**src/rtl/pca_reg_ctrl_if.sv**
```systemverilog
// PCA register controller bus bundle.
// i2c_target side and register bank side in one interface.
interface pca_reg_ctrl_if;
  logic       start_i;
  logic       rw_i;
  logic       stop_i;
  logic       wr_byte_valid_i;
  logic [7:0] wr_byte_i;
  logic       rd_req_i;
  logic [7:0] rd_byte_o;
  logic       rd_byte_valid_o;
  logic       ai_en_i;
  logic [7:0] reg_addr_o;
  logic [7:0] reg_wdata_o;
  logic       reg_we_o;
  logic       reg_re_o;
  logic [7:0] reg_rdata_i;
  logic       busy_o;

  modport slave (
    input  start_i, rw_i, stop_i,
    input  wr_byte_valid_i, wr_byte_i,
    input  rd_req_i, ai_en_i, reg_rdata_i,
    output rd_byte_o, rd_byte_valid_o,
    output reg_addr_o, reg_wdata_o,
    output reg_we_o, reg_re_o, busy_o
  );

  modport master (
    output start_i, rw_i, stop_i,
    output wr_byte_valid_i, wr_byte_i,
    output rd_req_i, ai_en_i, reg_rdata_i,
    input  rd_byte_o, rd_byte_valid_o,
    input  reg_addr_o, reg_wdata_o,
    input  reg_we_o, reg_re_o, busy_o
  );
endinterface

```
**src/rtl/pca_reg_ctrl.sv**
```systemverilog
// PCA register controller: I2C byte stream to
// register bank pointer/write/read sequencing.
module pca_reg_ctrl #(
  parameter int unsigned LAST_ADDR = 69
) (
  input  logic           clk_i,
  input  logic           rst_i,
  pca_reg_ctrl_if.slave  bus
);

  localparam logic [7:0] LAST = 8'(LAST_ADDR);

  typedef enum logic [2:0] {
    IDLE, PTR, WDATA, READ, RFETCH
  } state_t;

  state_t     state_q, state_d;
  logic [7:0] ptr_q, ptr_d;
  logic       phase_q, phase_d;
  logic [7:0] addr_q, addr_d;
  logic [7:0] wdata_q, wdata_d;
  logic       we_q, we_d;
  logic       re_q, re_d;
  logic [7:0] rbyte_q, rbyte_d;
  logic       rvld_q, rvld_d;

  function automatic logic addr_ok(
    input logic [7:0] a
  );
    return (a <= LAST) || (a >= 8'd250);
  endfunction

  function automatic logic [7:0] ptr_inc(
    input logic [7:0] a
  );
    if (a == LAST || a == 8'hFF)
      return 8'h00;
    return a + 8'd1;
  endfunction

  // state, pointer and registered outputs
  always_ff @(posedge clk_i) begin
    if (rst_i) begin
      state_q <= IDLE;
      ptr_q   <= 8'h00;
      phase_q <= 1'b0;
      addr_q  <= 8'h00;
      wdata_q <= 8'h00;
      we_q    <= 1'b0;
      re_q    <= 1'b0;
      rbyte_q <= 8'h00;
      rvld_q  <= 1'b0;
    end else begin
      state_q <= state_d;
      ptr_q   <= ptr_d;
      phase_q <= phase_d;
      addr_q  <= addr_d;
      wdata_q <= wdata_d;
      we_q    <= we_d;
      re_q    <= re_d;
      rbyte_q <= rbyte_d;
      rvld_q  <= rvld_d;
    end
  end

  // next state; START beats STOP, both beat FSM work
  always_comb begin
    state_d = state_q;
    ptr_d   = ptr_q;
    phase_d = 1'b0;
    addr_d  = addr_q;
    wdata_d = wdata_q;
    we_d    = 1'b0;
    re_d    = 1'b0;
    rbyte_d = rbyte_q;
    rvld_d  = 1'b0;
    if (bus.start_i) begin
      state_d = bus.rw_i ? READ : PTR;
    end else if (bus.stop_i) begin
      state_d = IDLE;
    end else begin
      unique case (state_q)
        IDLE: ;
        PTR: begin
          if (bus.wr_byte_valid_i) begin
            ptr_d   = bus.wr_byte_i;
            state_d = WDATA;
          end
        end
        WDATA: begin
          if (bus.wr_byte_valid_i) begin
            addr_d  = ptr_q;
            wdata_d = bus.wr_byte_i;
            we_d    = addr_ok(ptr_q);
            if (bus.ai_en_i)
              ptr_d = ptr_inc(ptr_q);
          end
        end
        READ: begin
          if (bus.rd_req_i) begin
            addr_d  = ptr_q;
            re_d    = 1'b1;
            state_d = RFETCH;
          end
        end
        RFETCH: begin
          // phase 0: strobe out; phase 1: data in
          if (!phase_q) begin
            phase_d = 1'b1;
          end else begin
            rbyte_d = addr_ok(ptr_q) ?
                      bus.reg_rdata_i : 8'h00;
            rvld_d  = 1'b1;
            state_d = READ;
            if (bus.ai_en_i)
              ptr_d = ptr_inc(ptr_q);
          end
        end
        default: state_d = IDLE;
      endcase
    end
  end

  assign bus.reg_addr_o      = addr_q;
  assign bus.reg_wdata_o     = wdata_q;
  assign bus.reg_we_o        = we_q;
  assign bus.reg_re_o        = re_q;
  assign bus.rd_byte_o       = rbyte_q;
  assign bus.rd_byte_valid_o = rvld_q;
  assign bus.busy_o          = (state_q != IDLE);

endmodule
```
**src/flat_wrapper.sv**
```systemverilog
// flat-port wrapper written by rule: the top's interface ports become plain ports
module pca_reg_ctrl_flat 
#(
  parameter int unsigned LAST_ADDR = 69
)
  (clk_i, rst_i, bus_start_i, bus_rw_i, bus_stop_i, bus_wr_byte_valid_i, bus_wr_byte_i, bus_rd_req_i, bus_ai_en_i, bus_reg_rdata_i, bus_rd_byte_o, bus_rd_byte_valid_o, bus_reg_addr_o, bus_reg_wdata_o, bus_reg_we_o, bus_reg_re_o, bus_busy_o);
  pca_reg_ctrl_if bus_i ();
  input  logic clk_i;
  input  logic rst_i;
  input wire logic [$bits(bus_i.start_i)-1:0] bus_start_i;
  input wire logic [$bits(bus_i.rw_i)-1:0] bus_rw_i;
  input wire logic [$bits(bus_i.stop_i)-1:0] bus_stop_i;
  input wire logic [$bits(bus_i.wr_byte_valid_i)-1:0] bus_wr_byte_valid_i;
  input wire logic [$bits(bus_i.wr_byte_i)-1:0] bus_wr_byte_i;
  input wire logic [$bits(bus_i.rd_req_i)-1:0] bus_rd_req_i;
  input wire logic [$bits(bus_i.ai_en_i)-1:0] bus_ai_en_i;
  input wire logic [$bits(bus_i.reg_rdata_i)-1:0] bus_reg_rdata_i;
  output wire logic [$bits(bus_i.rd_byte_o)-1:0] bus_rd_byte_o;
  output wire logic [$bits(bus_i.rd_byte_valid_o)-1:0] bus_rd_byte_valid_o;
  output wire logic [$bits(bus_i.reg_addr_o)-1:0] bus_reg_addr_o;
  output wire logic [$bits(bus_i.reg_wdata_o)-1:0] bus_reg_wdata_o;
  output wire logic [$bits(bus_i.reg_we_o)-1:0] bus_reg_we_o;
  output wire logic [$bits(bus_i.reg_re_o)-1:0] bus_reg_re_o;
  output wire logic [$bits(bus_i.busy_o)-1:0] bus_busy_o;
  assign bus_i.start_i = bus_start_i;
  assign bus_i.rw_i = bus_rw_i;
  assign bus_i.stop_i = bus_stop_i;
  assign bus_i.wr_byte_valid_i = bus_wr_byte_valid_i;
  assign bus_i.wr_byte_i = bus_wr_byte_i;
  assign bus_i.rd_req_i = bus_rd_req_i;
  assign bus_i.ai_en_i = bus_ai_en_i;
  assign bus_i.reg_rdata_i = bus_reg_rdata_i;
  assign bus_rd_byte_o = bus_i.rd_byte_o;
  assign bus_rd_byte_valid_o = bus_i.rd_byte_valid_o;
  assign bus_reg_addr_o = bus_i.reg_addr_o;
  assign bus_reg_wdata_o = bus_i.reg_wdata_o;
  assign bus_reg_we_o = bus_i.reg_we_o;
  assign bus_reg_re_o = bus_i.reg_re_o;
  assign bus_busy_o = bus_i.busy_o;
  pca_reg_ctrl #(.LAST_ADDR(LAST_ADDR)) u_core (.clk_i(clk_i), .rst_i(rst_i), .bus(bus_i));
endmodule
```
**config.mk**
```make
export PLATFORM = asap7
export DESIGN_NAME = pca_reg_ctrl_flat
export DESIGN_NICKNAME = d
export VERILOG_FILES = /design/src/rtl/pca_reg_ctrl_if.sv /design/src/rtl/pca_reg_ctrl.sv /design/src/flat_wrapper.sv
export SDC_FILE = /design/constraint.sdc
export NUM_CORES = 1
export LEC_CHECK = 0
export BUFFER_PORTS_ARGS = -buffer_cell BUFx2_ASAP7_75t_R
export CAP_MARGIN = 40
export CORE_MARGIN = 1
export CORE_UTILIZATION = 55
export CORNER = TC
export DETAILED_ROUTE_END_ITERATION = 10
export GPL_ROUTABILITY_DRIVEN = 0
export PLACE_DENSITY = 0.81
export SKIP_CTS_REPAIR_TIMING = 1
export SYNTH_ARGS = -nofsm -noshare
export SYNTH_HDL_FRONTEND = slang
export SYNTH_SLANG_ARGS = --single-unit
```
**constraint.sdc**
```tcl
# times in ps, capacitances in fF
create_clock -name clk_i -period 275 [get_ports clk_i]
set_input_delay 41.25 -clock clk_i [delete_from_list [all_inputs] [get_ports clk_i]]
set_output_delay 41.25 -clock clk_i [all_outputs]
set_load 1 [all_outputs]
```
Word-level counts from Yosys, hierarchy flattened
Index checks and enable logic that the tools add are counted.
Widths: inputs -> output; s select.
- $add $sub $neg: 1
- magnitude comparators: 2
- eq/ne operators: 16
- mux-type cells: 33
- bitwise gates (word level): 6
- reduce and logical (&&, ||, !) cells: 15
- operator list (cell ; count):
    $mux 8 ; 11
    $pmux 8 s3 ; 1
    $pmux 8 s2 ; 1
    $mux 3 ; 5
    $mux 1 ; 13
    $pmux 3 s4 ; 1
    $reduce_and 4->1 ; 3
    $ne 2x2->1 const B ; 5
    $add 8x1->8 const B ; 1
    $eq 8x7->1 const B ; 1
    $eq 8x8->1 const B ; 1
    $ge 8x8->1 const B ; 1
    $le 8x7->1 const B ; 1
    $ne 4x4->1 const B ; 2
    $reduce_and 8->1 ; 1
    $reduce_or 4->1 ; 2
    $eq 3x2->1 const B ; 2
    $not 1->1 ; 6
    $reduce_bool 3->1 ; 2
    $reduce_and 5->1 ; 1
    $reduce_or 5->1 ; 1
    $ne 4x3->1 const B ; 1
    $eq 3x1->1 const B ; 1
    $eq 3x3->1 const B ; 1
    other kinds (7) ; 8
- register bits after elaboration: 39
- bits of input ports: 24

Longest topological paths before layout
Gate-level depths: netlist of the first run.
- word-level depth: 12
- depth in mapped cells: 7
- gate-level depth less buffers: 5

Worst setup path before layout of the first run
Ideal clock, no wire load.
- kind: reg-to-reg
- from: reg u_core.state_q[1]
- to: reg u_core.ptr_q[0]
- arrival: 237.3 ps
- data required time: 255.1 ps
- path slack: 17.8 ps
- cell stages (with the launch flop): 7
- buffers on the path: 1
- period minus slack after synthesis: 257.2 ps
- cells stage by stage: DFFHQNx1 -> BUFx4f -> XOR2x1 -> AO22x2 -> AND3x2 -> AND4x1 -> OA31x2
- longest elaborated chain between the ends: 3
- elaborated cells between the ends (all ways): 11
- RTL lines (what ; RTL line ; source):
    start: declaration ; pca_reg_ctrl.sv:17 ; state_t state_q, state_d;
    start signal: assignment ; pca_reg_ctrl.sv:54 ; state_q <= state_d;
    $eq 3x3->1, or another cell as far along ; n/a ;
    $ne 2x1->1 (no source line), or another cell as far along ; n/a ;
    $reduce_and 8->1 (no source line) ; n/a ;
    end signal: assignment ; pca_reg_ctrl.sv:55 ; ptr_q <= ptr_d;
    end: declaration ; pca_reg_ctrl.sv:18 ; logic [7:0] ptr_q, ptr_d;
Several ways; a longest one is shown, not always the timed one.
A chain may end at the register's enable or synchronous reset.

Worst setup path in the final report of the first run
- from: reg u_core.state_q[1]
- to: reg u_core.ptr_q[1]
The elaborated chain is that of the path after synthesis.

==> flow_summary.yaml, run 1 <==
final_layout:
  drive_above_1_share_pct: 45.5
  layout.cells.non_filler: 368
  fin_nets: 337
  area_growth_pct: 20.1
  multi_input_area_sq_um: 16.2
  n_fill_cell: 336
  seqCellArea_sq_um: 11.4
  design_area_sq_um: 36.9
  num_antenna_cells: 0
die:
  die_h_microns: 9.47
  row_count: 27
  die_x_microns: 9.47
  start_util_pct: 57.0
  dieArea_sq_um: 89.7
  coreArea_sq_um: 53.9
  ios: 52
worst_setup_path:
  crit_buf_inv: 1
  r2r-start: "u_core.state_q[1]$_SDFFE_PP0P_"
  cpPeakStageDelay_ps: 86
  worstPathArrival_ps: 311
  rr_endpoint: "u_core.ptr_q[1]$_SDFFE_PP0P_"
  cp_max_fo: 10
  path_delay_family: "flip-flops"
  rrSetupSlack_ps: 7
  cpMaxStageDelayCell: "DFFHQNx2"
  endpoint_kind: "register"
  crit_start: "u_core.state_q[1]$_SDFFE_PP0P_"
  reg2reg_depth: 6
  path_cells: "XOR2x1 > BUFx3 > NAND2x1 > AND2x2 > OA211x2 > OA21x2"
  critPathCapture: "u_core.ptr_q[1]$_SDFFE_PP0P_"
  worstSetupStartpointType: "register"
  crit_cells: 6
  cp.required_ps: 318
  crit_type: "register to register"
yosys:
  ys_warn_count: 1
  syn_inst: 252
  syn_area_per_cell_sq_um: 0.122
  synth_cell_type_count: 32
  syn-cell-area_sq_um: 30.7
  ys_ff_latch: 39
  yosysSeqAreaShare_pct: 37.0
  syn_nets: 276
  synth_ff_type: "DFFHQNx1"
  async_flop_share_pct: 0
timing:
  clock-skew-final_ps: 4.54
  setup_viol: 0
  tightest_slew_ps: 82.2
  period_share_pct: 97.6
  layout_setup_ws_ps: 6.55
  hold_viol: 0
  hold_ws_ps: 10.8
  min_period_ps: 268
  slew_violations: 0
  setup_tns_ps: 0
  slew_headroom_pct: 74.3
  rsz0062_at_grt: "false"
  fmax_mhz: 3730
power_and_ir_drop:
  leakagePower_nw: 36.8
  p_per_area_nw_per_um2: 8290
  max-vdd-ir-drop_uv: 1990
cts:
  clockBufferDepth: 2
  cts-htree-levels: 2
  clk_pin_slew_worst_paths_ps: 38
  cts_buffers: 5
  cts_tree: "built"
  clk_latency_ps: 54
  cts_sinks: 39
  root_buffer: "BUFx2"
drt:
  drc: 0
  wire_per_inst_microns: 1.64
  dr.pass1.iters: 4
  vias_per_cell: 6.54
  drt_iter0_drc: 48
  num_vias: 2405
  detail-route-antenna-nets: 0
  wirelength_microns: 603
placement:
  numPortBuffers: 51
  place_inst: 359
  place_area_sq_um: 36.2
  place_hpwl_microns: 477
  post-place-ws_ps: 4.13
global_routing:
  grt_pass1_vias: 2253
  grt_max_degree: 18
  grt_use_total_pct: 8.58
  grt_overflow: 0
  grt_pass1_wl_microns: 987
worst_hold_path:
  hp-class: "input pin to register"
outcome:
  status: "finished, final reports clean"
job:
  cap_violations: 0
[per-stage QoR]
stage	util [%]	total power [mW]
after floorplan	-	0.217
after global placement	67.2	0.230
after detailed placement	67.2	0.231
after CTS	68.2	0.306
after global routing	68.4	0.314
final	68.4	0.306
[placed cells by master, fill, tap and decap left out, types with 2 or more instances in the layout]
cell type and instances:
BUFx6f 2, OR2x2 10, NAND2x1 13, DFFHQNx1 38, INVx1 41, OAI21x1 3, AND2x2 9, NAND3x1 4
AND3x1 23, OA31x2 2, NOR2x1 18, BUFx3 13, OR4x1 2, OR3x1 10, INVx2 2, XNOR2x2 2
AOI221x1 2, AO21x1 6, INVx3 2, AND4x1 3, OR4x2 2, AO32x1 4, BUFx2 58, AND3x2 2
OA211x2 24, OA21x2 12
[sequential cells by signal, indices dropped and copies added, names as in the netlist]
name                        count
u_core.ptr_q                    8
u_core.bus.rd_byte_valid_o      1
u_core.state_q                  3
u_core.bus.rd_byte_o            8
u_core.bus.reg_addr_o           8
u_core.phase_q                  1
u_core.bus.reg_re_o             1
u_core.bus.reg_wdata_o          8
u_core.bus.reg_we_o             1
[area by class of cell]
| type | instances | area share [%] |
|---|---|---|
| clock inverters | 2 | 0.395 |
| repair buffers | 67 | 14.1 |
| multi-input cells | 157 | 44.0 |
| flip-flops and latches | 39 | 30.9 |
| inverters | 43 | 5.18 |
| well taps | 54 | 4.27 |
| clock buffers | 6 | 1.19 |
[metal layers]
metal | track usage [%] | up-vias | wire (microns)
M1 | - | 971 | -
M2 | 19.0 | 1241 | 223
M3 | 16.5 | 156 | 284
M4 | 2.82 | 37 | 62
M5 | 3.67 | 0 | 32
M6 | 0 | 0 | 0
M7 | 0 | - | 0
[worst min-delay path by stage]
stage	start	depth (start not counted)	slack (ps)	endpoint
after floorplan	bus_rd_req_i	1	43	u_core.bus.reg_re_o$_SDFF_PP0_
after global placement	bus_rd_req_i	2	67	u_core.bus.reg_re_o$_SDFF_PP0_
after detailed placement	bus_rd_req_i	2	66	u_core.bus.reg_re_o$_SDFF_PP0_
after CTS	bus_rd_req_i	2	1	u_core.bus.reg_re_o$_SDFF_PP0_
after global routing	rst_i	2	8	u_core.ptr_q[2]$_SDFFE_PP0P_
final	rst_i	2	11	u_core.ptr_q[2]$_SDFFE_PP0P_
[cell usage after synthesis (2+ instances only)]
library cell / n / area [sq um]
AOI221x1: 2 / 0.408
BUFx2: 6 / 0.437
XNOR2x2: 2 / 0.321
OR4x1: 3 / 0.306
DFFHQNx1: 39 / 11.4
AO32x1: 4 / 0.467
INVx1: 41 / 1.79
OA211x2: 24 / 2.80
BUFx6f: 2 / 0.292
OA21x2: 12 / 1.22
AND3x2: 2 / 0.204
AND3x1: 23 / 2.01
AO21x1: 6 / 0.525
OR2x2: 10 / 0.875
OR3x1: 10 / 0.875
OA31x2: 2 / 0.437
NOR2x1: 18 / 1.57
OAI21x1: 3 / 0.350
AND2x2: 9 / 0.787
AND4x1: 3 / 0.306
BUFx4f: 2 / 0.233
INVx2: 2 / 0.117
NAND3x1: 4 / 0.642
NAND2x1: 13 / 1.14
BUFx3: 3 / 0.262
[power by group]
group | internal [mW] | switching (mW)
Combinational | 0.0238 | 0.0252
Sequential | 0.171 | 0.00318
Clock | 0.0251 | 0.0569
[logic make-up after synthesis]
family / after synthesis / synth area share (%)
xor+xnor: 3 / 1.61
simple gates: 98 / 29.6
flops: 39 / 37.0
compound gates: 56 / 21.5
buf+inv: 56 / 10.2
Power figures use the tool's default switching activity.
==> run 2, diff against run 1 <==
--- a/config.mk
+++ b/config.mk
@@ -5,14 +5,15 @@
 export SDC_FILE = /design/constraint.sdc
 export NUM_CORES = 1
 export LEC_CHECK = 0
+export ABC_AREA = 1
 export BUFFER_PORTS_ARGS = -buffer_cell BUFx2_ASAP7_75t_R
 export CAP_MARGIN = 40
 export CORE_MARGIN = 1
-export CORE_UTILIZATION = 55
+export CORE_UTILIZATION = 56
 export CORNER = TC
 export DETAILED_ROUTE_END_ITERATION = 10
 export GPL_ROUTABILITY_DRIVEN = 0
-export PLACE_DENSITY = 0.81
+export PLACE_DENSITY = 0.82
 export SKIP_CTS_REPAIR_TIMING = 1
 export SYNTH_ARGS = -nofsm -noshare
 export SYNTH_HDL_FRONTEND = slang
==> run 2 against run 1 <==
Routed wire length fell by 2.0%; core utilization rose by 3.0 points; worst setup slack improved by 5.0 ps; die area rose by 5.7%; critical endpoint is now u_core.ptr_q[2]$_SDFFE_PP0P_; final cell count rose by 12%; first-iteration DRC count fell by 4.2%; global-route usage fell by 0.74 points.
==> flow_summary.yaml, run 2 <==
global_routing:
  grt_use_total_pct: 7.84
  grt_pass1_vias: 2370
  grt_overflow: 0
  grt_pass1_wl_microns: 994
  grt_max_degree: 23
worst_setup_path:
  rrSetupSlack_ps: 11
  cp_max_fo: 5
  r2r-start: "u_core.state_q[2]$_SDFFE_PP0P_"
  worstSetupStartpointType: "register"
  reg2reg_depth: 9
  worstPathArrival_ps: 310
  crit_type: "register to register"
  endpoint_kind: "register"
  cp.required_ps: 321
  rr_endpoint: "u_core.ptr_q[2]$_SDFFE_PP0P_"
die:
  row_count: 28
  die_x_microns: 9.74
  die_h_microns: 9.74
  coreArea_sq_um: 58.0
  dieArea_sq_um: 94.9
  start_util_pct: 57.9
  ios: 52
cts:
  cts_tree: "built"
  cts_buffers: 5
  clk_latency_ps: 57
  root_buffer: "BUFx2"
  cts_sinks: 39
  cts-htree-levels: 2
  clockBufferDepth: 2
  clk_pin_slew_worst_paths_ps: 38
drt:
  dr.pass1.iters: 3
  detail-route-antenna-nets: 0
  drc: 0
  vias_per_cell: 5.99
  wire_per_inst_microns: 1.44
  num_vias: 2461
  wirelength_microns: 591
  drt_iter0_drc: 46
timing:
  tightest_slew_ps: 114
  slew_headroom_pct: 64.4
  layout_setup_ws_ps: 11.5
  clock-skew-final_ps: 6.18
  hold_viol: 0
  fmax_mhz: 3800
  min_period_ps: 264
  period_share_pct: 95.8
  rsz0062_at_grt: "false"
  setup_tns_ps: 0
  setup_viol: 0
  slew_violations: 0
  hold_ws_ps: 15.3
yosys:
  syn_area_per_cell_sq_um: 0.120
  synth.top_cell.area_share_pct: 33.9
  yosysSeqAreaShare_pct: 33.9
  netlist_top_cells_count: "INVx1 (55), NAND2x1 (43), DFFHQNx1 (39)"
  syn-cell-area_sq_um: 33.5
  synth_ff_type: "DFFHQNx1"
  synth_area_leaders: "DFFHQNx1 (34%), NAND2x1 (11%), INVx1 (7.2%)"
  ys_warn_count: 1
  ys_ff_latch: 39
  yosysMostFrequentCell: "INVx1"
  syn_nets: 304
  synth_cell_type_count: 27
  synth_top_area_cell: "DFFHQNx1"
  async_flop_share_pct: 0
  syn_inst: 280
placement:
  post-place-ws_ps: 1.63
  place_area_sq_um: 39.5
  numPortBuffers: 51
  place_hpwl_microns: 470
  place_inst: 394
final_layout:
  fin_util_pct: 71.4
  num_antenna_cells: 0
  layout.cells.non_filler: 411
  design_area_sq_um: 41.4
  drive_above_1_share_pct: 35.8
  fin_nets: 378
  mostFrequentLayoutCells: "BUFx2 (65), INVx1 (54), NAND2x1 (43), DFFHQNx1 (37), NOR2x1 (27)"
  n_fill_cell: 311
  area_growth_pct: 23.4
  final_common_cell: "BUFx2"
power_and_ir_drop:
  p_per_area_nw_per_um2: 8720
  leakagePower_nw: 38.6
  finalPower_mw: 0.361
  max-vdd-ir-drop_uv: 3120
job:
  cap_violations: 0
worst_hold_path:
  hold-path-endpoint: "u_core.bus.reg_re_o$_SDFF_PP0_"
  hp-class: "input pin to register"
  holdPathStages: 3
  hold_start: "bus_rd_req_i"
outcome:
  status: "finished, final reports clean"
-- run 2: cell count changes in the layout (fill, tap and decap cells not counted), moves of 8 or more --
cell and delta:
NAND2x1 +30, AND3x1 -18, AOI21x1 +18, OA211x2 -16, OAI21x1 +14, INVx1 +13, NOR2x1 +9, OR3x1 -9
NOR2x2 +8, OR2x2 -8
-- run 2: layer usage --
layer  track usage, %  wire length (microns)
M2               16.5                    215
M3               16.3                    295
M4               2.24                     52
M5               2.90                     28
M6                  0                      0
M7                  0                      0
-- run 2: how the worst max path moves through the flow --
| stage | cells past startpoint | start | slack, ps | end |
|---|---|---|---|---|
| 2_1_floorplan | 10 | u_core.state_q[0]$_SDFFE_PP0P_ | -12 | u_core.ptr_q[2]$_SDFFE_PP0P_ |
| 6_report | 9 | u_core.state_q[2]$_SDFFE_PP0P_ | 11 | u_core.ptr_q[2]$_SDFFE_PP0P_ |
| 3_3_place_gp | 5 | u_core.state_q[0]$_SDFFE_PP0P_ | 8 | u_core.bus.rd_byte_o[4]$_SDFFE_PP0P_ |
| 4_1_cts | 5 | u_core.state_q[0]$_SDFFE_PP0P_ | -2 | u_core.bus.rd_byte_o[2]$_SDFFE_PP0P_ |
| 5_1_grt | 9 | u_core.state_q[2]$_SDFFE_PP0P_ | 2 | u_core.ptr_q[7]$_SDFFE_PP0P_ |
| 3_5_place_dp | 5 | u_core.state_q[0]$_SDFFE_PP0P_ | 2 | u_core.bus.rd_byte_o[6]$_SDFFE_PP0P_ |
-- run 2: cells by family (layout without fill, tap and decap cells) --
family,Yosys count,count (layout),share of synthesized area [%]
compound gates,72,72,25.0
flops,39,39,33.9
buf+inv,68,143,11.1
xor+xnor,4,4,1.91
simple gates,97,97,28.1
-- run 2: area by class of cell --
type,count,area (sq um),share of cell area [%]
Clock buffer,6,0.802,1.94
Sequential cell,39,11.4,27.5
Clock inverter,2,0.394,0.951
Timing Repair Buffer,78,6.12,14.8
Multi-Input combinational cell,173,18.5,44.6
Tap cell,56,1.63,3.95
Inverter,57,2.58,6.23
-- run 2: where the power goes --
part | leakage (nW) | internal [mW] | total (mW) | switching [mW]
Sequential | 8.68 | 0.172 | 0.176 | 0.00393
Combinational | 28.6 | 0.0270 | 0.0627 | 0.0357
Clock | 1.28 | 0.0588 | 0.123 | 0.0637
Total | 38.6 | 0.258 | 0.361 | 0.103
-- run 2: critical path: stages (launching register included) --
cell      delay, ps
DFFHQNx1         77
BUFx3            35
NOR2x2           18
NOR2x2           18
INVx3            11
AOI21x1          16
NOR2x2           25
BUFx6f           26
OAI21x1          14
NOR2x2           14
==> run 3, diff against run 2 <==
--- a/config.mk
+++ b/config.mk
@@ -14,6 +14,7 @@
 export DETAILED_ROUTE_END_ITERATION = 10
 export GPL_ROUTABILITY_DRIVEN = 0
 export PLACE_DENSITY = 0.82
+export REMOVE_ABC_BUFFERS = 1
 export SKIP_CTS_REPAIR_TIMING = 1
 export SYNTH_ARGS = -nofsm -noshare
 export SYNTH_HDL_FRONTEND = slang
==> run 3 against run 2 <==
Final area is 1.3% lower; power is 7.4% lower; non-clock buffer count is 1 lower; combinational power is 1% lower; global-route usage is 0.061 points higher; clock power is 22% lower.
==> flow_summary.yaml, run 3 (synthesis results as in run 2) <==
drt:
  dr_wl_m4_microns: 51
  dr_wl_m3_microns: 273
  dr.pass1.iters: 4
  wire_per_inst_microns: 1.43
  drt_iter0_drc: 68
  m2_length_microns: 228
  wirelength_microns: 588
  vias_per_cell: 5.88
  detail-route-antenna-nets: 0
  drc: 0
  num_vias: 2412
timing:
  min_period_ps: 263
  hold_viol: 0
  slew_violations: 0
  tightest_slew_ps: 95.0
  period_share_pct: 95.5
  slew_headroom_pct: 70.3
  clock-skew-final_ps: 5.04
  fmax_mhz: 3810
  setup_viol: 0
  setup_tns_ps: 0
  rsz0062_at_grt: "false"
worst_setup_path:
  endpoint_kind: "register"
  cp_max_fo: 5
  crit_type: "register to register"
  worstPathArrival_ps: 316
  cp.required_ps: 329
  worstSetupStartpointType: "register"
die:
  ios: 52
  dieArea_sq_um: 94.9
  row_count: 28
  coreArea_sq_um: 58.0
  die_h_microns: 9.74
  start_util_pct: 57.9
  die_x_microns: 9.74
global_routing:
  grt_max_degree: 23
  grt_overflow: 0
  grt_pass1_vias: 2293
  grt_use_total_pct: 7.90
  grt_pass1_wl_microns: 973
placement:
  numPortBuffers: 51
  place_hpwl_microns: 473
worst_hold_path:
  hp-class: "input pin to register"
power_and_ir_drop:
  max-vdd-ir-drop_uv: 3110
  p_per_area_nw_per_um2: 8170
  finalPower_mw: 0.334
  leakagePower_nw: 38.2
cts:
  cts_tree: "built"
  root_buffer: "BUFx2"
  cts-htree-levels: 2
  cts_sinks: 39
  clk_pin_slew_worst_paths_ps: 40
  cts_buffers: 5
  clk_latency_ps: 55
  clockBufferDepth: 2
job:
  cap_violations: 0
outcome:
  status: "finished, final reports clean"
final_layout:
  mostFrequentLayoutCells: "BUFx2 (61), INVx1 (54), NAND2x1 (43), DFFHQNx1 (36), NOR2x1 (27)"
  area_growth_pct: 21.8
  final_common_cell: "BUFx2"
  num_antenna_cells: 0
  fin_nets: 377
  drive_above_1_share_pct: 35.9
-- run 3: cell count changes in the layout (fill, tap and decap cells not counted), sizes merged --
cell / change
BUF: -1
CKINVDC: -1
INV: +1
-- run 3: worst max-delay path: stages, from the launching register on --
cell and delay [ps]:
DFFHQNx2 82, NAND2x2 25, NOR2x2 21, NOR2x2 18, INVx3 10, AOI21x1 20, NOR2x2 24, BUFx4f 28
OAI21x1 18, NOR2x2 14
-- run 3: stage by stage --
step	cell area [sq um]	utilization [%]	worst slack (ps)	hold WS, ps	cells
after global placement	39.3	67.8	6.00	58.2	393
after floorplan	32.4	-	-67.9	36.0	269
after detailed placement	39.3	67.8	0.479	58.4	393
final	40.9	70.5	12.4	2.36	410
after CTS	40.0	69.1	-3.44	-0.640	401
after global routing	40.9	70.5	3.29	0.0722	410
-- run 3: path summary, 6_finish.rpt --
check,start,end,slack [ps],depth (start not counted)
worst max-delay path,u_core.state_q[0]$_SDFFE_PP0P_,u_core.ptr_q[6]$_SDFFE_PP0P_,12,9
worst min-delay path,bus_reg_rdata_i[3],u_core.bus.rd_byte_o[3]$_SDFFE_PP0P_,2,3
worst max register to register,u_core.state_q[0]$_SDFFE_PP0P_,u_core.ptr_q[6]$_SDFFE_PP0P_,12,9
worst min register to register,u_core.bus.reg_addr_o[1]$_SDFFE_PP0P_,u_core.bus.reg_addr_o[1]$_SDFFE_PP0P_,57,1
-- run 3: layout make-up --
type                       instances  area (sq um)
clock inverter                     2         0.175
multi-input combinational        173          18.5
sequential                        39          11.4
timing repair buffer              77          6.04
clock buffer                       6         0.569
tap                               56          1.63
inverter                          57          2.58
fill                             312          17.1
-- run 3: where the power goes --
group          total, mW  switching [mW]  internal (mW)
clock network     0.0965          0.0589         0.0376
registers          0.175         0.00367          0.172
logic             0.0621          0.0356         0.0264
total              0.334          0.0982          0.236
-- run 3: metal layers --
| metal | track usage (%) | part of all wire [%] |
|---|---|---|
| M2 | 17.6 | 39 |
| M3 | 14.8 | 46 |
| M4 | 2.36 | 8.7 |
| M5 | 3.91 | 6.0 |
| M6 | 0 | 0 |
| M7 | 0 | 0 |
